Note: the PDK is modified. The flow below ran on ASAP7 with modified .lib files, in which the cells' delays, pin capacitances and power were randomly rescaled. The results are therefore not those of the original ASAP7. The other PDK files (.lef, .gds, wire RC) are unchanged.

**config.mk**
```make
export PLATFORM = asap7
export DESIGN_NAME = morse_rx
export DESIGN_NICKNAME = d
export VERILOG_FILES = /design/src/rtl/morse_rx.sv
export SDC_FILE = /design/constraint.sdc
export NUM_CORES = 1
export LEC_CHECK = 0
export ABC_AREA = 0
export BC_NLDM_LIB_FILES = /design/modified/asap7sc7p5t_AO_RVT_FF_nldm_211120.lib /design/modified/asap7sc7p5t_INVBUF_RVT_FF_nldm_220122.lib /design/modified/asap7sc7p5t_OA_RVT_FF_nldm_211120.lib /design/modified/asap7sc7p5t_SIMPLE_RVT_FF_nldm_211120.lib /design/modified/asap7sc7p5t_SEQ_RVT_FF_nldm_220123.lib
export BUFFER_PORTS_ARGS = -buffer_cell BUFx2_ASAP7_75t_R
export CAP_MARGIN = 20
export CORE_ASPECT_RATIO = 2
export CORE_MARGIN = 1
export CORE_UTILIZATION = 50
export CORNER = BC
export CTS_CLUSTER_SIZE = 12
export DETAILED_ROUTE_END_ITERATION = 6
export PLACE_DENSITY = 0.69
export SETUP_SLACK_MARGIN = 50.0
export SYNTH_ARGS = -nofsm -noshare
export SYNTH_HDL_FRONTEND = slang
export SYNTH_SLANG_ARGS = --single-unit
```
**constraint.sdc**
```tcl
# times in ps, capacitances in fF
create_clock -name clock -period 230 [get_ports clock]
set_clock_uncertainty 10 [all_clocks]
set_input_delay 34.5 -clock clock [delete_from_list [all_inputs] [get_ports clock]]
set_output_delay 34.5 -clock clock [all_outputs]
set_load 0.5 [all_outputs]
```
**src/rtl/morse_rx.sv**
```systemverilog
// Morse receiver: samples key_in once per unit, measures mark/gap lengths and
// decodes letters J..Q. Optional input synchronizer: define MORSE_RX_SYNC_EN.
module morse_rx #(
    parameter int unsigned TICK_DIV = 25_000_000
) (
    input  logic       clock,
    input  logic       reset,
    input  logic       key_in,
    output logic [2:0] letter,
    output logic       letter_valid,
    output logic       error,
    output logic       busy
);

    localparam int unsigned CW = $clog2(TICK_DIV);
    localparam logic [CW-1:0] TICK_LOAD = CW'(TICK_DIV - 1);

    typedef enum logic [2:0] {
        IDLE,
        MARK,
        GAP,
        EMIT,
        FLUSH
    } state_t;

    state_t        state_q, state_d;
    logic [CW-1:0] tick_cnt_q;
    logic          tick;
    logic          key;
    logic [2:0]    run_q, run_d;
    logic [2:0]    sym_cnt_q, sym_cnt_d;
    logic [3:0]    sym_sh_q, sym_sh_d;
    logic [2:0]    letter_q, letter_d;
    logic          valid_q, valid_d;
    logic          err_q, err_d;
    logic [3:0]    dec;

`ifdef MORSE_RX_SYNC_EN
    logic [1:0] sync_q;

    always_ff @(posedge clock or negedge reset) begin
        if (!reset) begin
            sync_q <= '0;
        end else begin
            sync_q <= {sync_q[0], key_in};
        end
    end

    assign key = sync_q[1];
`else
    assign key = key_in;
`endif

    always_ff @(posedge clock or negedge reset) begin
        if (!reset) begin
            tick_cnt_q <= TICK_LOAD;
        end else if (tick) begin
            tick_cnt_q <= TICK_LOAD;
        end else begin
            tick_cnt_q <= tick_cnt_q - 1'b1;
        end
    end

    assign tick = (tick_cnt_q == '0);

    // Returns {hit, code}; symbols are packed oldest-first toward the MSB.
    function automatic logic [3:0] decode(input logic [2:0] n, input logic [3:0] sh);
        logic [3:0] r;
        case ({n, sh})
            {3'd4, 4'b0111}: r = 4'b1_001;
            {3'd3, 4'b0101}: r = 4'b1_010;
            {3'd4, 4'b0100}: r = 4'b1_011;
            {3'd2, 4'b0011}: r = 4'b1_100;
            {3'd2, 4'b0010}: r = 4'b1_101;
            {3'd3, 4'b0111}: r = 4'b1_110;
            {3'd4, 4'b0110}: r = 4'b1_111;
            {3'd4, 4'b1101}: r = 4'b1_000;
            default:         r = 4'b0_000;
        endcase
        return r;
    endfunction

    assign dec = decode(sym_cnt_q, sym_sh_q);

    always_comb begin
        state_d   = state_q;
        run_d     = run_q;
        sym_cnt_d = sym_cnt_q;
        sym_sh_d  = sym_sh_q;
        letter_d  = letter_q;
        valid_d   = 1'b0;
        err_d     = 1'b0;

        case (state_q)
            IDLE: begin
                if (tick && key) begin
                    state_d   = MARK;
                    run_d     = 3'd1;
                    sym_cnt_d = '0;
                    sym_sh_d  = '0;
                end
            end
            MARK: begin
                if (tick) begin
                    if (key) begin
                        run_d = (run_q == 3'd7) ? run_q : run_q + 3'd1;
                    end else if (run_q >= 3'd4 || sym_cnt_q == 3'd4) begin
                        // The key=0 tick that ends the bad mark is the first flush unit.
                        state_d = FLUSH;
                        err_d   = 1'b1;
                        run_d   = 3'd1;
                    end else begin
                        sym_sh_d  = {sym_sh_q[2:0], (run_q != 3'd1)};
                        sym_cnt_d = sym_cnt_q + 3'd1;
                        state_d   = GAP;
                        run_d     = 3'd1;
                    end
                end
            end
            GAP: begin
                if (tick) begin
                    if (key) begin
                        state_d = MARK;
                        run_d   = 3'd1;
                    end else begin
                        run_d = run_q + 3'd1;
                        if (run_q == 3'd2) begin
                            state_d = EMIT;
                        end
                    end
                end
            end
            EMIT: begin
                if (dec[3]) begin
                    letter_d = dec[2:0];
                    valid_d  = 1'b1;
                end else begin
                    err_d = 1'b1;
                end
                state_d = IDLE;
            end
            FLUSH: begin
                if (tick) begin
                    if (key) begin
                        run_d = '0;
                    end else if (run_q == 3'd2) begin
                        state_d = IDLE;
                    end else begin
                        run_d = run_q + 3'd1;
                    end
                end
            end
            default: state_d = IDLE;
        endcase
    end

    always_ff @(posedge clock or negedge reset) begin
        if (!reset) begin
            state_q   <= IDLE;
            run_q     <= '0;
            sym_cnt_q <= '0;
            sym_sh_q  <= '0;
            letter_q  <= '0;
            valid_q   <= 1'b0;
            err_q     <= 1'b0;
        end else begin
            state_q   <= state_d;
            run_q     <= run_d;
            sym_cnt_q <= sym_cnt_d;
            sym_sh_q  <= sym_sh_d;
            letter_q  <= letter_d;
            valid_q   <= valid_d;
            err_q     <= err_d;
        end
    end

    assign letter       = letter_q;
    assign letter_valid = valid_q;
    assign error        = err_q;
    assign busy         = (state_q != IDLE);

endmodule

```
**asap7_excerpts/config.mk**
```make
# Some lines of asap7/config.mk
# The design's config.mk overrides what is set with ?=.
export DONT_USE_CELLS          = *x1p*_ASAP7* *xp*_ASAP7*
export DONT_USE_CELLS          += SDF* ICG*
export PLACE_DENSITY ?= 0.60
export MIN_ROUTING_LAYER       ?= M2
export MIN_CLK_ROUTING_LAYER   ?= M4
export MAX_ROUTING_LAYER       ?= M7
```
**asap7_excerpts/tech.lef**
```lef
# Some lines of asap7/lef/asap7_tech_1x_201209.lef
LAYER M2
  TYPE ROUTING ;
  DIRECTION HORIZONTAL ;
  WIDTH 0.018 ;
  PITCH 0.045 0.036 ;
END M2
LAYER M3
  TYPE ROUTING ;
  DIRECTION VERTICAL ;
  PITCH 0.036 ;
  WIDTH 0.018 ;
END M3
LAYER M4
  TYPE ROUTING ;
  DIRECTION HORIZONTAL ;
  PITCH 0.048 ;
  WIDTH 0.024 ;
END M4
LAYER M5
  TYPE ROUTING ;
  DIRECTION VERTICAL ;
  PITCH 0.048 ;
  WIDTH 0.024 ;
END M5
LAYER M6
  TYPE ROUTING ;
  DIRECTION HORIZONTAL ;
  PITCH 0.064 ;
  WIDTH 0.032 ;
END M6
LAYER M7
  TYPE ROUTING ;
  DIRECTION VERTICAL ;
  PITCH 0.064 ;
  WIDTH 0.032 ;
  TYPE ROUTING ;
  DIRECTION VERTICAL ;
END M7
# Some lines of asap7/lef/asap7sc7p5t_28_R_1x_220121a.lef
SITE asap7sc7p5t
  CLASS CORE ;
  SIZE 0.054 BY 0.270 ;
END asap7sc7p5t
```
**asap7_excerpts/setRC.tcl**
```tcl
# Some lines of asap7/setRC.tcl
# kohm/um and fF/um, for estimates until the routed wires are extracted.
set_layer_rc -layer M2 -resistance 4.62311E-02 -capacitance 1.84542E-01
set_layer_rc -layer M3 -resistance 3.63251E-02 -capacitance 1.53955E-01
set_layer_rc -layer M4 -resistance 2.03083E-02 -capacitance 1.89434E-01
set_layer_rc -layer M5 -resistance 1.93005E-02 -capacitance 1.71593E-01
set_layer_rc -layer M6 -resistance 1.18619E-02 -capacitance 1.76146E-01
set_layer_rc -layer M7 -resistance 1.25311E-02 -capacitance 1.47030E-01
set_wire_rc -signal -resistance 3.23151E-02 -capacitance 1.73323E-01
set_wire_rc -clock -resistance 5.13971E-02 -capacitance 1.44549E-01
```
**asap7_excerpts/modified/cells.lib**
```liberty
/* Modified .lib (not the original ASAP7 values) */
/* An excerpt, not the whole library; the values are the modified ones that the flow read. Cells:
   for some kinds of gate, the type with the most instances after synthesis of run 1. Some cells of
   the worst setup path after layout of run 1 are included. Delay tables are given for some arcs of
   that path, cut to the rows and columns near its slews and loads. Of an arc's conditions, only
   those that set its delay on the path are kept. Further tables are examples, with their first few
   index points only. Units and nominal conditions, the same in each file, are given once. Other
   cells, attributes and tables are omitted. */
/* /design/modified/asap7sc7p5t_AO_RVT_FF_nldm_211120.lib (modified) */
library (asap7sc7p5t_AO_RVT_FF_nldm_211120) {
  delay_model : table_lookup;
  capacitive_load_unit (1,ff);
  leakage_power_unit : "1pW";
  time_unit : "1ps";
  voltage_unit : "1V";
  nom_voltage : 0.77;
  lu_table_template (delay_template_7x7_x1) {
    variable_1 : input_net_transition;
    variable_2 : total_output_net_capacitance;
  }
  cell (AO211x2_ASAP7_75t_R) {
    area : 0.23328;
    pin (Y) {
      direction : output;
      function : "(A1 * A2) + (B) + (C)";
      timing () {
        related_pin : "B";
        timing_sense : positive_unate;
        timing_type : combinational;
        when : "(A1 * !A2 * !C)";
        cell_fall (delay_template_7x7_x1) {
          index_1 ("5, 10");
          index_2 ("2.88, 5.76");
          values ( \
            "17.4847, 21.1968", \
            "18.5002, 22.2203" \
          );
        }
      }
    }
    pin (A1) {
      direction : input;
      capacitance : 1.02901;
      rise_capacitance : 1.01297;
      fall_capacitance : 1.02901;
    }
    pin (A2) {
      direction : input;
      capacitance : 0.975085;
      rise_capacitance : 0.965824;
      fall_capacitance : 0.975085;
    }
    pin (B) {
      direction : input;
      capacitance : 0.930898;
      rise_capacitance : 0.915122;
      fall_capacitance : 0.930898;
    }
    pin (C) {
      direction : input;
      capacitance : 0.972387;
      rise_capacitance : 0.972387;
      fall_capacitance : 0.970318;
    }
  }
  cell (AO21x1_ASAP7_75t_R) {
    area : 0.08748;
    leakage_power () {
      value : 63.9718;
    }
    pin (Y) {
      direction : output;
      function : "(A1 * A2) + (B)";
    }
    pin (A1) {
      direction : input;
      capacitance : 0.638608;
      rise_capacitance : 0.638608;
      fall_capacitance : 0.629945;
    }
    pin (A2) {
      direction : input;
      capacitance : 0.653198;
      rise_capacitance : 0.653198;
      fall_capacitance : 0.653021;
    }
    pin (B) {
      direction : input;
      capacitance : 0.653497;
      rise_capacitance : 0.645623;
      fall_capacitance : 0.653497;
    }
  }
}
/* /design/modified/asap7sc7p5t_INVBUF_RVT_FF_nldm_220122.lib (modified) */
library (asap7sc7p5t_INVBUF_RVT_FF_nldm_211120) {
  lu_table_template (delay_template_7x7_x1) {
    variable_1 : input_net_transition;
    variable_2 : total_output_net_capacitance;
  }
  cell (BUFx2_ASAP7_75t_R) {
    area : 0.0729;
    leakage_power () {
      value : 57.4059;
    }
    pin (Y) {
      direction : output;
      function : "A";
      timing () {
        related_pin : "A";
        timing_sense : positive_unate;
        timing_type : combinational;
        cell_rise (delay_template_7x7_x1) {
          index_1 ("5, 10");
          index_2 ("1.44, 2.88, 5.76");
          values ( \
            "6.4165, 7.5729, 9.62345", \
            "7.1875, 8.34095, 10.3927" \
          );
        }
      }
    }
    pin (A) {
      direction : input;
      capacitance : 0.571272;
      rise_capacitance : 0.571272;
      fall_capacitance : 0.570939;
    }
  }
  cell (INVx1_ASAP7_75t_R) {
    area : 0.04374;
    leakage_power () {
      value : 22.8313;
    }
    pin (Y) {
      direction : output;
      function : "!A";
      timing () {
        related_pin : "A";
        timing_sense : negative_unate;
        timing_type : combinational;
        cell_rise (delay_template_7x7_x1) {
          index_1 ("5, 10");
          index_2 ("0.72, 1.44, 2.88");
          values ( \
            "3.24328, 4.47649, 6.89132", \
            "4.16623, 5.52662, 7.93057" \
          );
        }
      }
    }
    pin (A) {
      direction : input;
      capacitance : 0.936691;
      rise_capacitance : 0.936639;
      fall_capacitance : 0.936691;
    }
  }
}
/* /design/modified/asap7sc7p5t_OA_RVT_FF_nldm_211120.lib (modified) */
library (asap7sc7p5t_OA_RVT_FF_nldm_211120) {
  lu_table_template (delay_template_7x7_x1) {
    variable_1 : input_net_transition;
    variable_2 : total_output_net_capacitance;
  }
  cell (OA211x2_ASAP7_75t_R) {
    area : 0.11664;
    pin (Y) {
      direction : output;
      function : "(A1 * B * C) + (A2 * B * C)";
      timing () {
        related_pin : "C";
        timing_sense : positive_unate;
        timing_type : combinational;
        when : "(A1 * A2 * B)";
        cell_fall (delay_template_7x7_x1) {
          index_1 ("10, 20");
          index_2 ("2.88, 5.76");
          values ( \
            "18.3212, 21.005", \
            "20.2269, 22.9019" \
          );
        }
      }
    }
    pin (A1) {
      direction : input;
      capacitance : 0.643988;
      rise_capacitance : 0.6386;
      fall_capacitance : 0.643988;
    }
    pin (A2) {
      direction : input;
      capacitance : 0.678799;
      rise_capacitance : 0.67838;
      fall_capacitance : 0.678799;
    }
    pin (B) {
      direction : input;
      capacitance : 0.52005;
      rise_capacitance : 0.52005;
      fall_capacitance : 0.512046;
    }
    pin (C) {
      direction : input;
      capacitance : 0.532241;
      rise_capacitance : 0.532241;
      fall_capacitance : 0.522579;
    }
  }
  cell (OA21x2_ASAP7_75t_R) {
    area : 0.10206;
    leakage_power () {
      value : 91.1626;
    }
    pin (Y) {
      direction : output;
      function : "(A1 * B) + (A2 * B)";
    }
    pin (A1) {
      direction : input;
      capacitance : 0.735845;
      rise_capacitance : 0.726043;
      fall_capacitance : 0.735845;
    }
    pin (A2) {
      direction : input;
      capacitance : 0.771703;
      rise_capacitance : 0.771703;
      fall_capacitance : 0.771621;
    }
    pin (B) {
      direction : input;
      capacitance : 0.757222;
      rise_capacitance : 0.757222;
      fall_capacitance : 0.74881;
    }
  }
}
/* /design/modified/asap7sc7p5t_SIMPLE_RVT_FF_nldm_211120.lib (modified) */
library (asap7sc7p5t_SIMPLE_RVT_FF_nldm_250407) {
  lu_table_template (delay_template_7x7) {
    variable_1 : input_net_transition;
    variable_2 : total_output_net_capacitance;
  }
  power_lut_template (power_template_7x7) {
    variable_1 : input_transition_time;
    variable_2 : total_output_net_capacitance;
  }
  cell (AND4x1_ASAP7_75t_R) {
    area : 0.10206;
    cell_leakage_power : 33.467;
    leakage_power () {
      value : 33.467;
    }
    pin (Y) {
      direction : output;
      function : "(A * B * C * D)";
      timing () {
        related_pin : "A";
        timing_sense : positive_unate;
        timing_type : combinational;
        cell_rise (delay_template_7x7) {
          index_1 ("5, 10, 20");
          index_2 ("0.72, 1.44, 2.88");
          values ( \
            "10.6592, 12.275, 14.9873", \
            "11.3075, 12.9225, 15.628", \
            "12.7585, 14.3662, 17.0636" \
          );
        }
      }
      internal_power () {
        related_pin : "D";
        rise_power (power_template_7x7) {
          index_1 ("5, 10");
          index_2 ("0.72, 1.44");
          values ( \
            "0.50174, 0.511245", \
            "0.488845, 0.498168" \
          );
        }
      }
    }
    pin (A) {
      direction : input;
      capacitance : 0.69047;
      rise_capacitance : 0.689207;
      fall_capacitance : 0.69047;
    }
    pin (B) {
      direction : input;
      capacitance : 0.644552;
      rise_capacitance : 0.644552;
      fall_capacitance : 0.633482;
    }
    pin (C) {
      direction : input;
      capacitance : 0.642717;
      rise_capacitance : 0.642717;
      fall_capacitance : 0.630664;
    }
    pin (D) {
      direction : input;
      capacitance : 0.661559;
      rise_capacitance : 0.661559;
      fall_capacitance : 0.64874;
    }
  }
  cell (NAND2x1_ASAP7_75t_R) {
    area : 0.08748;
    cell_leakage_power : 67.9112;
    leakage_power () {
      value : 67.9112;
    }
    pin (Y) {
      direction : output;
      function : "(!A) + (!B)";
    }
    pin (A) {
      direction : input;
      capacitance : 1.54294;
      rise_capacitance : 1.54294;
      fall_capacitance : 1.49479;
    }
    pin (B) {
      direction : input;
      capacitance : 1.54519;
      rise_capacitance : 1.54288;
      fall_capacitance : 1.54519;
    }
  }
  cell (NAND2x2_ASAP7_75t_R) {
    area : 0.1458;
    pin (Y) {
      direction : output;
      function : "(!A) + (!B)";
      timing () {
        related_pin : "B";
        timing_sense : negative_unate;
        timing_type : combinational;
        cell_fall (delay_template_7x7) {
          index_1 ("20, 40, 80");
          index_2 ("2.88, 5.76");
          values ( \
            "6.77223, 9.36935", \
            "8.32844, 11.7787", \
            "9.97496, 14.6051" \
          );
        }
      }
    }
    pin (A) {
      direction : input;
      capacitance : 3.0017;
      rise_capacitance : 3.0017;
      fall_capacitance : 2.91175;
    }
    pin (B) {
      direction : input;
      capacitance : 3.17712;
      rise_capacitance : 3.17167;
      fall_capacitance : 3.17712;
    }
  }
  cell (NOR2x1_ASAP7_75t_R) {
    area : 0.08748;
    cell_leakage_power : 29.3587;
    leakage_power () {
      value : 29.3587;
    }
    pin (Y) {
      direction : output;
      function : "(!A * !B)";
      timing () {
        related_pin : "A";
        timing_sense : negative_unate;
        timing_type : combinational;
        cell_rise (delay_template_7x7) {
          index_1 ("5, 10");
          index_2 ("0.72, 1.44");
          values ( \
            "4.05001, 5.1776", \
            "4.77748, 5.94106" \
          );
        }
      }
    }
    pin (A) {
      direction : input;
      capacitance : 1.03497;
      rise_capacitance : 1.00011;
      fall_capacitance : 1.03497;
    }
    pin (B) {
      direction : input;
      capacitance : 1.04898;
      rise_capacitance : 1.04898;
      fall_capacitance : 1.04712;
    }
  }
  cell (OR3x1_ASAP7_75t_R) {
    area : 0.08748;
    cell_leakage_power : 52.4208;
    leakage_power () {
      value : 52.4208;
    }
    pin (Y) {
      direction : output;
      function : "(A) + (B) + (C)";
    }
    pin (A) {
      direction : input;
      capacitance : 0.902099;
      rise_capacitance : 0.902099;
      fall_capacitance : 0.900404;
    }
    pin (B) {
      direction : input;
      capacitance : 0.846198;
      rise_capacitance : 0.830015;
      fall_capacitance : 0.846198;
    }
    pin (C) {
      direction : input;
      capacitance : 0.89185;
      rise_capacitance : 0.873765;
      fall_capacitance : 0.89185;
    }
  }
  cell (OR4x1_ASAP7_75t_R) {
    area : 0.10206;
    pin (Y) {
      direction : output;
      function : "(A) + (B) + (C) + (D)";
      timing () {
        related_pin : "D";
        timing_sense : positive_unate;
        timing_type : combinational;
        cell_fall (delay_template_7x7) {
          index_1 ("10, 20, 40");
          index_2 ("2.88, 5.76");
          values ( \
            "28.0955, 34.6715", \
            "29.352, 35.9161", \
            "31.4317, 38.0518" \
          );
        }
      }
    }
    pin (A) {
      direction : input;
      capacitance : 0.906563;
      rise_capacitance : 0.906563;
      fall_capacitance : 0.904424;
    }
    pin (B) {
      direction : input;
      capacitance : 0.84683;
      rise_capacitance : 0.830959;
      fall_capacitance : 0.84683;
    }
    pin (C) {
      direction : input;
      capacitance : 0.845021;
      rise_capacitance : 0.827539;
      fall_capacitance : 0.845021;
    }
    pin (D) {
      direction : input;
      capacitance : 0.870011;
      rise_capacitance : 0.851005;
      fall_capacitance : 0.870011;
    }
  }
  cell (TIEHIx1_ASAP7_75t_R) {
    area : 0.04374;
    cell_leakage_power : 0.423775;
    leakage_power () {
      value : 0.423775;
    }
    pin (H) {
      direction : output;
      function : "1";
    }
  }
  cell (XNOR2x2_ASAP7_75t_R) {
    area : 0.16038;
    cell_leakage_power : 138.929;
    leakage_power () {
      value : 138.929;
    }
    pin (Y) {
      direction : output;
      function : "(A * B) + (!A * !B)";
      timing () {
        related_pin : "A";
        timing_sense : non_unate;
        timing_type : combinational;
        cell_rise (delay_template_7x7) {
          index_1 ("5, 10, 20");
          index_2 ("1.44, 2.88, 5.76");
          values ( \
            "14.1, 15.6418, 18.41", \
            "14.8857, 16.4312, 19.1965", \
            "16.2608, 17.8043, 20.5768" \
          );
        }
      }
      internal_power () {
        related_pin : "B";
        rise_power (power_template_7x7) {
          index_1 ("5, 10");
          index_2 ("1.44, 2.88, 5.76");
          values ( \
            "2.29346, 2.32965, 2.36037", \
            "2.27155, 2.30557, 2.33817" \
          );
        }
      }
    }
    pin (A) {
      direction : input;
      capacitance : 1.47185;
      rise_capacitance : 1.46313;
      fall_capacitance : 1.47185;
    }
    pin (B) {
      direction : input;
      capacitance : 1.3795;
      rise_capacitance : 1.3795;
      fall_capacitance : 1.24878;
    }
  }
}
/* /design/modified/asap7sc7p5t_SEQ_RVT_FF_nldm_220123.lib (modified) */
library (asap7sc7p5t_SEQ_RVT_FF_nldm_220123) {
  lu_table_template (delay_template_7x7) {
    variable_1 : input_net_transition;
    variable_2 : total_output_net_capacitance;
  }
  power_lut_template (passive_power_template_7x1) {
    variable_1 : input_transition_time;
  }
  cell (DFFASRHQNx1_ASAP7_75t_R) {
    area : 0.37908;
    leakage_power () {
      value : 110.589;
    }
    pin (QN) {
      direction : output;
      function : "IQN";
      timing () {
        related_pin : "CLK";
        timing_sense : non_unate;
        timing_type : rising_edge;
        cell_rise (delay_template_7x7) {
          index_1 ("5, 10, 20, 40");
          index_2 ("2.88, 5.76, 11.52");
          values ( \
            "29.1724, 35.2695, 45.6412", \
            "30.135, 36.2309, 46.6259", \
            "31.8409, 37.9387, 48.3298", \
            "34.3157, 40.4131, 50.7999" \
          );
        }
      }
    }
    pin (CLK) {
      direction : input;
      capacitance : 0.598751;
      rise_capacitance : 0.598751;
      fall_capacitance : 0.59852;
      internal_power () {
        when : "(!D * !RESETN * !SETN * !QN)";
        rise_power (passive_power_template_7x1) {
          index_1 ("5, 10, 20");
          values ( \
            "0.52182, 0.51427, 0.506956" \
          );
        }
      }
    }
    pin (D) {
      direction : input;
      capacitance : 0.741881;
      rise_capacitance : 0.741881;
      fall_capacitance : 0.738408;
    }
    pin (RESETN) {
      direction : input;
      capacitance : 0.955462;
      rise_capacitance : 0.955462;
      fall_capacitance : 0.952361;
    }
    pin (SETN) {
      direction : input;
      capacitance : 1.38571;
      rise_capacitance : 1.38291;
      fall_capacitance : 1.38571;
    }
    ff (IQN,IQNN) {
      clear : "!SETN";
      clocked_on : "CLK";
      next_state : "!D";
      preset : "!RESETN";
    }
  }
}
```
The following results are with the modified .lib, not the original.
# Cells and area after synthesis of run 1, for the excerpt's cell types
# synth_cell_usage
cell_type	n	area_um2
DFFASRHQNx1	43	16.300
INVx1	22	0.962
AND4x1	19	1.939
XNOR2x2	17	2.726
AO21x1	17	1.487
OA21x2	14	1.429
OR3x1	14	1.225
NAND2x1	11	0.962
BUFx2	10	0.729
NOR2x1	8	0.700
OR4x1	5	0.510
OA211x2	3	0.350
AO211x2	1	0.233
NAND2x2	1	0.146
TIEHIx1	1	0.044
other types (18)	68	7.873
total	254	37.616

# Worst setup path after layout of run 1, arc by arc
# Extracted parasitics: loads include the wires, and delays are computed at the effective capacitance, not at the whole load.
# layout_launch
path_kind	reg-to-reg
launch_clock_arrival_ps	21.1
# layout_path_arcs
cell_type	arc	edges	wire_delay_in_ps	input_slew_ps	fanout	load_cap_fF	arc_delay_ps	out_arrival_ps
DFFASRHQNx1	CLK->QN	rise->rise	0.0	10.3	7	9.70	43.0	64.1
NAND2x2	B->Y	rise->fall	0.7	43.7	4	4.13	9.9	74.8
OR4x1	D->Y	fall->fall	0.1	13.8	4	3.03	28.8	103.7
OA211x2	C->Y	fall->fall	0.2	18.6	3	3.39	20.2	124.1
AO211x2	B->Y	fall->fall	0.4	9.8	4	4.51	20.3	144.9
AO32x1	B1->Y	fall->fall	0.3	14.8	1	0.85	21.3	166.4
# layout_capture
t_arrival_ps	166.5
t_required_ps	238.9
path_slack_ps	72.4

The following results are with the modified .lib, not the original.
==> results of run 1 <==
-- power breakdown --
part	leakage (uW)	switching, uW	internal, uW
Clock	0.000358	103	83.2
Combinational	0.0119	27.9	11.9
Sequential	0.00277	2.94	292
-- stage by stage --
stage                     setup WS [ps]  area [um^2]  total power [uW]    util
final                             72.43        42.38             521.6  0.5717
after detailed placement          73.61        41.64             341.2  0.5617
after global placement            75.58        41.64             341.2  0.5617
after CTS                         72.94        42.38             525.6  0.5717
after global routing              69.22        42.38             534.8  0.5717
after floorplan                   86.29        39.45             332.4       -
-- registers in the layout, summed over array words and instances, names as in the netlist --
signal        cells
state_q           3
sym_cnt_q         3
error             1
run_q             3
letter_valid      1
tick_cnt_q       25
sym_sh_q          4
letter            3
-- cells in the mapped netlist, types with 3 or more instances --
cell	count
OA21x2	14
NAND2x1	11
OR4x1	5
AND2x2	13
DFFASRHQNx1	43
OR3x1	14
AO21x1	17
AND5x1	8
XNOR2x2	17
AOI21x1	4
INVx1	22
NOR2x1	8
AND3x1	19
BUFx2	10
AND4x1	19
OA211x2	3
OA31x2	3
-- critical path: cells and delay by family, from the launching register on --
family,cells,cell delay [ps]
flops,1,43
compound gates,3,62
simple gates,2,39
-- cell type report --
cell class	count	area share
multi-input combinational	175	0.4530
sequential	43	0.3846
tap	90	0.06192
tie	43	0.04438
inverter	22	0.02270
timing repair buffer	9	0.01582
clock buffer	6	0.01445
clock inverter	2	0.003096
-- metal layers --
| layer | up-vias | track usage | share of wire |
|---|---|---|---|
| M7 | - | 0 | 0 |
| M2 | 1389 | 0.1204 | 0.30 |
| M4 | 16 | 0.01492 | 0.048 |
| M5 | 0 | 0.02605 | 0.024 |
| M3 | 104 | 0.1894 | 0.63 |
| M1 | 952 | - | - |
| M6 | 0 | 0 | 0 |
-- how the worst max path moves through the flow --
stage / startpoint / end / slack (ps)
floorplan: key_in / run_q[0] / 86
global placement: sym_cnt_q[0] / letter[2] / 76
detailed placement: sym_cnt_q[0] / letter[2] / 74
CTS: sym_cnt_q[0] / letter[2] / 73
global route: sym_cnt_q[0] / letter[2] / 69
finish: sym_cnt_q[0] / letter[2] / 72
-- cell families after synthesis --
group                  share of synthesized area
AO/OA/AOI/OAI                             0.1609
flip-flops                                0.4333
AND/OR/NAND/NOR                           0.2686
other                                   0.001163
XOR/XNOR                                 0.08101
buffers and inverters                    0.05504
-- cell usage in the layout (no fill, tap or decap), types with 5 or more instances in the layout --
cell,instances
AND2x2,13
INVx1,22
OR4x1,5
AND5x1,8
AND4x1,19
NOR2x1,8
OR3x1,14
XNOR2x2,17
TIEHIx1,43
BUFx4,6
OA21x2,14
NAND2x1,11
BUFx2,8
AO21x1,17
AND3x1,19
DFFASRHQNx1,43
==> out/qor.txt, run 1 <==
Root Buffer - BUFx4
via count - 2461
Setup crit end kind - flop
CTS tree - done
Num CTS Buffers - 5
Max Root-Sink Buffers - 2
Leak - 0.01505 uW
share of layout cells above drive strength 1 - 0.2500
cts repair resizes - 0
drt via density - 6.310
initial drt markers - 72
die height - 14.27 um
row count - 45
Clock Sinks - 43
placer congestion estimate - 0.5165
register area share after synthesis - 0.4333
H-tree depth - 2
die extent in x - 8.133 um
Core ar. - 74.14 um^2
Reg2Reg Setup Slack - 72 ps
WS Path Type - flop to flop
area grow syn2layout - 12.68%
Slew Limit Fails - 0
DRT Pass-1 Iters - 3
placed insts - 382
achievable frequency - 6.346 GHz
FF-to-FF path depth - 5
CP max stage cell - DFFASRHQNx1
hold_ws - 10.88 ps
R2R Path End - letter[2]
# fillers - 406
DRC errors left - 0
critical path required time - 239 ps
WL M2 - 201 um
first-pass GRT wire length - 1098 um
Synth top area share - 0.4333
Register Area - 16.30 um^2
RSZ-0062 raised after global routing - no
Routed WL per cell - 1.718 um
routed wl M3 - 419 um
CTS Hold Buffers Added - 0
Syn Inst Count - 254
worst slew pin tran - 128.5 ps
Seq cells post-synth - 43
Startpoint Class - flop
post-synth cell types - 33
total track usage - 0.07403
area occupied by multi-input gates - 19.20 um^2
hold crit path type - input port to async pin
maximum number of pins on one net before global-route repair - 44
Pwr per Cell Area - 12310 mW/mm^2
Max transition margin - 0.5984
nets - 302
GRT overflow - 0
setup_tns - 0 ps
Hold Vio Cnt, Final - 0
Mapped Avg Cell Area - 0.1481 um^2
maxcap violations - 0
ANT cells - 0
CP Max Fanout - 7
synthesized cell area - 37.62 um^2
CP peak stage delay - 43 ps
postcts setup bufs - 0
Die ar. - 116.0 um^2
Clk pin slew, worst setup/hold paths - 10 ps
status - complete, no violations
min Tclk post-route - 157.6 ps
dpl hpwl - 516.9 um
final setup vio count - 0
Initial Utilization - 0.5074
M4 WL - 32 um
worst r2r src - sym_cnt_q[0]
ranking of synthesized cells by area - DFFASRHQNx1 43%, XNOR2x2 7.2%, AND4x1 5.2%
antenna-violating nets left - 0
CP arrival - 166 ps
Port-buffer cells - 8
clock latency at the later pin of the worst-skew pair - 22 ps
fraction of registers with async set/reset - 1.000
routed wire length - 670 um
non-filler cells, final - 390
Synthesis Warnings - 1
# IOs - 9
final worst-path cycle share - 0.6851
vias in the first global route - 2370
Synth Flop Type - DFFASRHQNx1
area leader, netlist - DFFASRHQNx1
critical path, cell by cell - NAND2x2 -> OR4x1 -> OA211x2 -> AO211x2 -> AO32x1
VDD IR-drop max - 4125 uV
(Power assumes the default switching activity.)
==> run 2, diff against run 1 <==
--- a/config.mk
+++ b/config.mk
@@ -5,7 +5,7 @@
 export SDC_FILE = /design/constraint.sdc
 export NUM_CORES = 1
 export LEC_CHECK = 0
-export ABC_AREA = 0
+export ABC_AREA = 1
 export BC_NLDM_LIB_FILES = /design/modified/asap7sc7p5t_AO_RVT_FF_nldm_211120.lib /design/modified/asap7sc7p5t_INVBUF_RVT_FF_nldm_220122.lib /design/modified/asap7sc7p5t_OA_RVT_FF_nldm_211120.lib /design/modified/asap7sc7p5t_SIMPLE_RVT_FF_nldm_211120.lib /design/modified/asap7sc7p5t_SEQ_RVT_FF_nldm_220123.lib
 export BUFFER_PORTS_ARGS = -buffer_cell BUFx2_ASAP7_75t_R
 export CAP_MARGIN = 20
==> constraint.sdc (replaced) <==
# times in ps, capacitances in fF
create_clock -name clock -period 150 [get_ports clock]
set_clock_uncertainty 10 [all_clocks]
set_input_delay 22.5 -clock clock [delete_from_list [all_inputs] [get_ports clock]]
set_output_delay 22.5 -clock clock [all_outputs]
set_load 0.5 [all_outputs]
The following results are with the modified .lib, not the original.
==> out/qor.txt, run 2 <==
DRC errors left - 0 (unchanged)
area leader, netlist - DFFASRHQNx1 (unchanged)
status - complete, no violations (unchanged)
Sw Ratio - 0.3558 (was 0.2574)
via count - 3024 (was 2461)
Clock Power Share - 0.134 (was 0.358)
area grow syn2layout - 45.62% (was 12.68%)
antenna-violating nets left - 0 (unchanged)
Setup crit end kind - flop (unchanged)
row count - 46 (was 45)
Cell Int Power - 1748 uW (was 387.4 uW)
H-tree depth - 2 (unchanged)
Clk pin slew, worst setup/hold paths - 11 ps (was 10 ps)
Leak - 0.02647 uW (was 0.01505 uW)
Synthesis Warnings - 1 (unchanged)
Seq cells post-synth - 43 (unchanged)
most common cell in the synthesized netlist - NOR2x1 (was DFFASRHQNx1)
Root Buffer - BUFx4 (unchanged)
maximum number of pins on one net before global-route repair - 25 (was 44)
RSZ-0062 raised after global routing - yes (was no)
Register Area - 16.30 um^2 (unchanged)
Startpoint Class - flop (unchanged)
nets - 459 (was 302)
Final Cell Area - 57.75 um^2 (was 42.38 um^2)
Layout Utilization - 0.7423 (was 0.5717)
share of layout cells above drive strength 1 - 0.4639 (was 0.2500)
Num CTS Buffers - 5 (unchanged)
Largest register FFs - 25 (unchanged)
Max Root-Sink Buffers - 2 (unchanged)
achievable frequency - 7.875 GHz (was 6.346 GHz)
final worst-path cycle share - 0.8466 (was 0.6851)
WS Path Type - flop to flop (unchanged)
fraction of registers with async set/reset - 1.000 (unchanged)
sequential power share - 0.257 (was 0.566)
initial drt markers - 31 (was 72)
hold crit path type - input port to async pin (unchanged)
GRT overflow - 0 (unchanged)
# IOs - 9 (unchanged)
# fillers - 386 (was 406)
commonest non-fill, non-tap cell in the layout - BUFx3
synthesized cell area - 39.66 um^2 (was 37.62 um^2)
ANT cells - 0 (unchanged)
ranking of synthesized cells by area - DFFASRHQNx1 41%, NOR2x1 10%, OAI21x1 7.9% (was DFFASRHQNx1 43%, XNOR2x2 7.2%, AND4x1 5.2%)
min Tclk post-route - 127.0 ps (was 157.6 ps)
drt via density - 5.508 (was 6.310)
placer congestion estimate - 0.5369 (was 0.5165)
clock latency at the later pin of the worst-skew pair - 22 ps (about the same)
Hold Vio Cnt, Final - 0 (unchanged)
Core ar. - 77.80 um^2 (was 74.14 um^2)
Die ar. - 121.1 um^2 (was 116.0 um^2)
hold_ws - 2.116 ps (was 10.88 ps)
die extent in x - 8.297 um (was 8.133 um)
total track usage - 0.08743 (was 0.07403)
VDD IR-drop max - 13020 uV (was 4125 uV)
maxcap violations - 0 (unchanged)
Synth Flop Type - DFFASRHQNx1 (unchanged)
highest-count cells in the layout ignoring fill and taps - 83 x BUFx3, 46 x NOR2x1, 43 x DFFASRHQNx1, 43 x TIEHIx1, 36 x INVx1 (was 43 x DFFASRHQNx1, 43 x TIEHIx1, 22 x INVx1)
Syn Inst Count - 298 (was 254)
Initial Utilization - 0.5097 (was 0.5074)
Switching Power - 965.5 uW (was 134.2 uW)
Pwr per Cell Area - 46980 mW/mm^2 (was 12310 mW/mm^2)
Clock Sinks - 43 (unchanged)
dpl hpwl - 547.3 um (was 516.9 um)
share of total power in combinational logic - 0.609 (was 0.076)
Mapped Avg Cell Area - 0.1331 um^2 (was 0.1481 um^2)
area occupied by multi-input gates - 22.76 um^2 (was 19.20 um^2)
CP Max Fanout - 7 (unchanged)
CP arrival - 131 ps (was 166 ps)
DRT Pass-1 Iters - 3 (unchanged)
top flop regs - tick_cnt_q: 25 flops, sym_sh_q: 4 flops (unchanged)
Routed WL per cell - 1.543 um (was 1.718 um)
final setup vio count - 0 (unchanged)
routed wire length - 847 um (was 670 um)
Synth top area share - 0.4110 (was 0.4333)
worst slew pin tran - 78.00 ps (was 128.5 ps)
register area share after synthesis - 0.4110 (was 0.4333)
die height - 14.59 um (was 14.27 um)
Most flops, register - tick_cnt_q (unchanged)
setup_tns - 0 ps (unchanged)
vias in the first global route - 2879 (was 2370)
Port-buffer cells - 8 (unchanged)
post-synth cell types - 27 (was 33)
critical path required time - 154 ps (was 239 ps)
Slew Limit Fails - 0 (unchanged)
Post-synth top cells - 47 x NOR2x1, 44 x INVx1, 43 x DFFASRHQNx1 (was 43 x DFFASRHQNx1, 22 x INVx1, 19 x AND3x1, 19 x AND4x1)
CTS tree - done (unchanged)
DP Area - 45.29 um^2 (was 41.64 um^2)
first-pass GRT wire length - 1310 um (was 1098 um)
Max transition margin - 0.7563 (was 0.5984)
-- run 2: metal layers --
| layer | wire length [um] | vias up | share of wire | track usage |
|---|---|---|---|---|
| M7 | 0 | - | 0 | 0 |
| M6 | 0 | 0 | 0 | 0 |
| M5 | 16 | 0 | 0.019 | 0.02160 |
| M4 | 38 | 18 | 0.045 | 0.01389 |
| M3 | 551 | 119 | 0.65 | 0.2355 |
| M2 | 241 | 1678 | 0.28 | 0.1402 |
| M1 | - | 1209 | - | - |
-- run 2: cell families after synthesis --
kind of cell	Yosys count	share of synthesized area
other	1	0.001103
xor gates and xnor gates	13	0.05257
adders and majority gates	1	0.003309
DFF	43	0.4110
AOI/OAI and AO/OA	51	0.1379
and+or+nand+nor	139	0.3327
buffers and inverters	50	0.06140
-- run 2: per-stage QoR --
step | worst slack (ps) | cells | total power [uW]
2_1_floorplan | 6.943 | 340 | 1806
3_3_place_gp | 13.85 | 444 | 1947
3_5_place_dp | 13.01 | 444 | 1952
4_1_cts | 26.51 | 525 | 2532
5_1_grt | 20.32 | 549 | 2778
6_report | 23.01 | 549 | 2713
-- run 2: area by class of cell --
class / count / area share
Multi-Input combinational cell: 204 / 0.3941
Sequential cell: 43 / 0.2823
Timing Repair Buffer: 114 / 0.1904
Tap cell: 92 / 0.04645
Inverter: 45 / 0.03736
Tie cell: 43 / 0.03257
Clock buffer: 6 / 0.01439
Clock inverter: 2 / 0.002525
-- run 2: repair_timing --
action	4_1_cts	5_1_grt
endpoints found under the hold margin	2	0
gates resized for setup	43	18
setup endpoints to repair	38	39
gates cloned	0	1
setup buffers	72	23
pin swaps	34	35
hold buffers	1	0
-- run 2: final timing paths --
| path | startpoint | to | slack (ps) | cells after the start |
|---|---|---|---|---|
| worst max-delay path | tick_cnt_q[6] | sym_cnt_q[2] | 23 | 10 |
| worst min-delay path | reset | tick_cnt_q[7] | 2 | 2 |
| worst max register to register | tick_cnt_q[6] | sym_cnt_q[2] | 23 | 10 |
| worst min register to register | tick_cnt_q[24] | tick_cnt_q[23] | 19 | 1 |
| max in group asynchronous | reset | tick_cnt_q[14] | 87 | 3 |
| min in group clock | key_in | run_q[2] | 16 | 5 |
-- run 2: critical path, cell delays in order, from the launching register on --
cell and delay (ps):
DFFASRHQNx1 30, NAND2x1 8, NOR2x1 7, AND2x4 9
NAND2x2 8, NOR2x2 8, OAI21x1 10, NOR2x2 8
INVx4 7, NOR2x2 6, NOR2x2 3
-- run 2: power by group through the flow --
stage	sequential (uW)	combinational (uW)	clock (uW)
2_1_floorplan	718	1090	0
3_3_place_gp	730	1220	0
3_5_place_dp	731	1220	0
4_1_cts	696	1470	364
5_1_grt	700	1700	378
6_report	696	1650	364
==> run 3, diff against run 2 <==
==> constraint.sdc (replaced) <==
# times in ps, capacitances in fF
create_clock -name clock -period 120 [get_ports clock]
set_clock_uncertainty 10 [all_clocks]
set_input_delay 18 -clock clock [delete_from_list [all_inputs] [get_ports clock]]
set_output_delay 18 -clock clock [all_outputs]
set_load 0.5 [all_outputs]
The following results are with the modified .lib, not the original.
==> out/qor.txt, run 3 (synthesis gave the netlist of run 2 again) <==
Core ar. - 77.80 um^2 (unchanged)
H-tree depth - 2 (unchanged)
VDD IR-drop max - 15000 uV (was 13020 uV)
Sw Ratio - 0.3376 (was 0.3558)
clock latency at the later pin of the worst-skew pair - 23 ps (was 22 ps)
Routed WL per cell - 1.400 um (was 1.543 um)
hold crit path type - input port to async pin (unchanged)
ANT cells - 0 (unchanged)
maximum number of pins on one net before global-route repair - 23 (was 25)
grt M3 use - 0.2255 (was 0.2355)
worst slew pin tran - 23.73 ps (was 78.00 ps)
Clk pin slew, worst setup/hold paths - 13 ps (was 11 ps)
most frequent cell on the critical path - OAI21x1 (was NOR2x2)
# IOs - 9 (unchanged)
Startpoint Class - flop (unchanged)
Most flops, register - tick_cnt_q (unchanged)
Port-buffer cells - 8 (unchanged)
first-pass GRT wire length - 1263 um (was 1310 um)
DP Area - 51.25 um^2 (was 45.29 um^2)
dpl hpwl - 578.3 um (was 547.3 um)
Root Buffer - BUFx4 (unchanged)
via count - 2969 (was 3024)
# fillers - 403 (was 386)
DRT Pass-1 Iters - 3 (unchanged)
die height - 14.59 um (unchanged)
routing usage on M2 - 0.1340 (was 0.1402)
Initial Utilization - 0.5097 (unchanged)
Top Usage Layer GRT - M3 (unchanged)
CTS tree - done (unchanged)
Buffers & Inverters on Critical Path - 1 (unchanged)
status - finished, violations left (was complete, no violations)
Leak - 0.02650 uW (was 0.02647 uW)
Slew Limit Fails - 0 (unchanged)
GRT overflow - 0 (unchanged)
Clock Power Share - 0.160 (was 0.134)
CP Max Fanout - 6 (was 7)
placed insts - 508 (was 444)
antenna-violating nets left - 0 (unchanged)
sequential power share - 0.255 (was 0.257)
WP depth - 9 (was 10)
Hold Vio Cnt, Final - 0 (unchanged)
maxcap violations - 0 (unchanged)
area grow syn2layout - 46.51% (was 45.62%)
initial drt markers - 16 (was 31)
Register Area - 16.30 um^2 (unchanged)
GR Layer Usage M4 - 0.01320 (was 0.01389)
vias in the first global route - 2934 (was 2879)
Max Root-Sink Buffers - 2 (unchanged)
Final Cell Area - 58.10 um^2 (was 57.75 um^2)
share of layout cells above drive strength 1 - 0.4609 (was 0.4639)
top flop regs - tick_cnt_q: 25 flops, sym_sh_q: 4 flops (unchanged)
commonest non-fill, non-tap cell in the layout - BUFx3 (unchanged)
placer congestion estimate - 0.5174 (was 0.5369)
Die ar. - 121.1 um^2 (unchanged)
share of total power in combinational logic - 0.585 (was 0.609)
WS Path Type - flop to flop (unchanged)
Num CTS Buffers - 5 (unchanged)
critical path, cell by cell - NAND2x1 -> NOR2x2 -> AND2x4 -> NAND2x2 -> NOR2x2 -> OAI21x1 -> BUFx3 -> OAI21x1 -> OAI21x1 (was NAND2x1 -> NOR2x1 -> AND2x4 -> NAND2x2 -> NOR2x2 -> OAI21x1 -> NOR2x2 -> INVx4 -> NOR2x2 -> NOR2x2)
RSZ-0062 raised after global routing - yes (unchanged)
highest-count cells in the layout ignoring fill and taps - 94 x BUFx3, 44 x NOR2x1, 43 x DFFASRHQNx1, 43 x TIEHIx1, 38 x INVx1 (was 83 x BUFx3, 46 x NOR2x1, 43 x DFFASRHQNx1, 43 x TIEHIx1, 36 x INVx1)
row count - 46 (unchanged)
WL M2 - 228 um (was 241 um)
CP peak stage delay - 30 ps (about the same)
total track usage - 0.08404 (was 0.08743)
failing checks - negative setup slack
Clock Sinks - 43 (unchanged)
Pwr per Cell Area - 58540 mW/mm^2 (was 46980 mW/mm^2)
top cell family by delay on the critical path - simple AND/OR/NAND/NOR gates (unchanged)
Largest register FFs - 25 (unchanged)
FF-to-FF path depth - 9 (was 10)
Place WS - -3.705 ps (was 13.01 ps)
routed wl M3 - 506 um (was 551 um)
CP arrival - 126 ps (was 131 ps)
final worst-path cycle share - 1.029 (was 0.8466)
Power Total - 3401 uW (was 2713 uW)
non-filler cells, final - 552 (was 549)
routed wire length - 773 um (was 847 um)
Setup crit end kind - flop (unchanged)
drt via density - 5.379 (was 5.508)
achievable frequency - 8.096 GHz (was 7.875 GHz)
nets - 462 (was 459)
final setup margin - -3.516 ps (was 23.01 ps)
CP max stage cell - DFFASRHQNx1 (unchanged)
die extent in x - 8.297 um (unchanged)
DRC errors left - 0 (unchanged)
final setup vio count - 17 (was 0)
area occupied by multi-input gates - 22.66 um^2 (was 22.76 um^2)
min Tclk post-route - 123.5 ps (was 127.0 ps)
Max transition margin - 0.9259 (was 0.7563)
Cell Int Power - 2253 uW (was 1748 uW)
Switching Power - 1148 uW (was 965.5 uW)
critical path required time - 123 ps (was 154 ps)
M4 WL - 25 um (was 38 um)
## run 3: cell count changes in the layout (fill, tap and decap cells not counted), moves of 2 or more
cell	before	now
BUFx2	10	5
NOR2x1	46	44
NOR2x2	7	9
INVx2	8	4
INVx1	36	38
AND3x2	4	2
BUFx3	83	94
AND3x1	16	18
BUFx6f	19	17
## run 3: worst paths after layout
| kind | slack, ps | from | to |
|---|---|---|---|
| max in group asynchronous | 83 | reset | tick_cnt_q[13] |
| worst max register to register | -4 | tick_cnt_q[2] | sym_sh_q[1] |
| worst max-delay path | -4 | tick_cnt_q[2] | sym_sh_q[1] |
| worst min-delay path | 1 | reset | tick_cnt_q[6] |
| worst min register to register | 19 | tick_cnt_q[0] | tick_cnt_q[0] |
| min in group clock | 13 | key_in | run_q[2] |
## run 3: metal layers
metal  vias up  share of wire
M3          68           0.65
M7           -              0
M2        1675           0.29
M1        1215              -
M4          11          0.032
M5           0          0.017
M6           0              0
## run 3: repair_timing
action / CTS / global route
hold endpoints to repair: 24 / 0
setup endpoints to repair: 48 / 48
pin swaps: 28 / 15
gates resized for setup: 37 / 18
hold buffers: 3 / 0
setup buffers: 24 / 9
## run 3: cell type report
type,instances,area share
Inverter,45,0.03689
Timing Repair Buffer,117,0.1925
Multi-Input combinational cell,204,0.3900
Sequential cell,43,0.2806
Tap cell,92,0.04617
Tie cell,43,0.03237
Clock buffer,8,0.02158
## run 3: metrics by stage
step	util	setup TNS, ps	hold WS (ps)
2_1_floorplan	-	-182.4	-8.249
3_3_place_gp	0.6587	-16.53	10.79
3_5_place_dp	0.6587	-28.39	10.94
4_1_cts	0.7245	-10.08	0.5129
5_1_grt	0.7468	-95.95	0.3607
6_report	0.7468	-41.58	1.051
## run 3: power groups by stage
| stage | clock network [uW] | registers [uW] | logic, uW |
|---|---|---|---|
| final | 545 | 866 | 1990 |
| after global routing | 564 | 870 | 2050 |
| after CTS | 550 | 868 | 1990 |
| after detailed placement | 0 | 885 | 1850 |
| after global placement | 0 | 884 | 1850 |
| after floorplan | 0 | 899 | 1390 |
## run 3: worst register-to-register path: stages (launching register included)
cell and delay (ps):
DFFASRHQNx1 30, NAND2x1 12, NOR2x2 7, AND2x4 8, NAND2x2 9, NOR2x2 9, OAI21x1 9, BUFx3 10
OAI21x1 7, OAI21x1 3
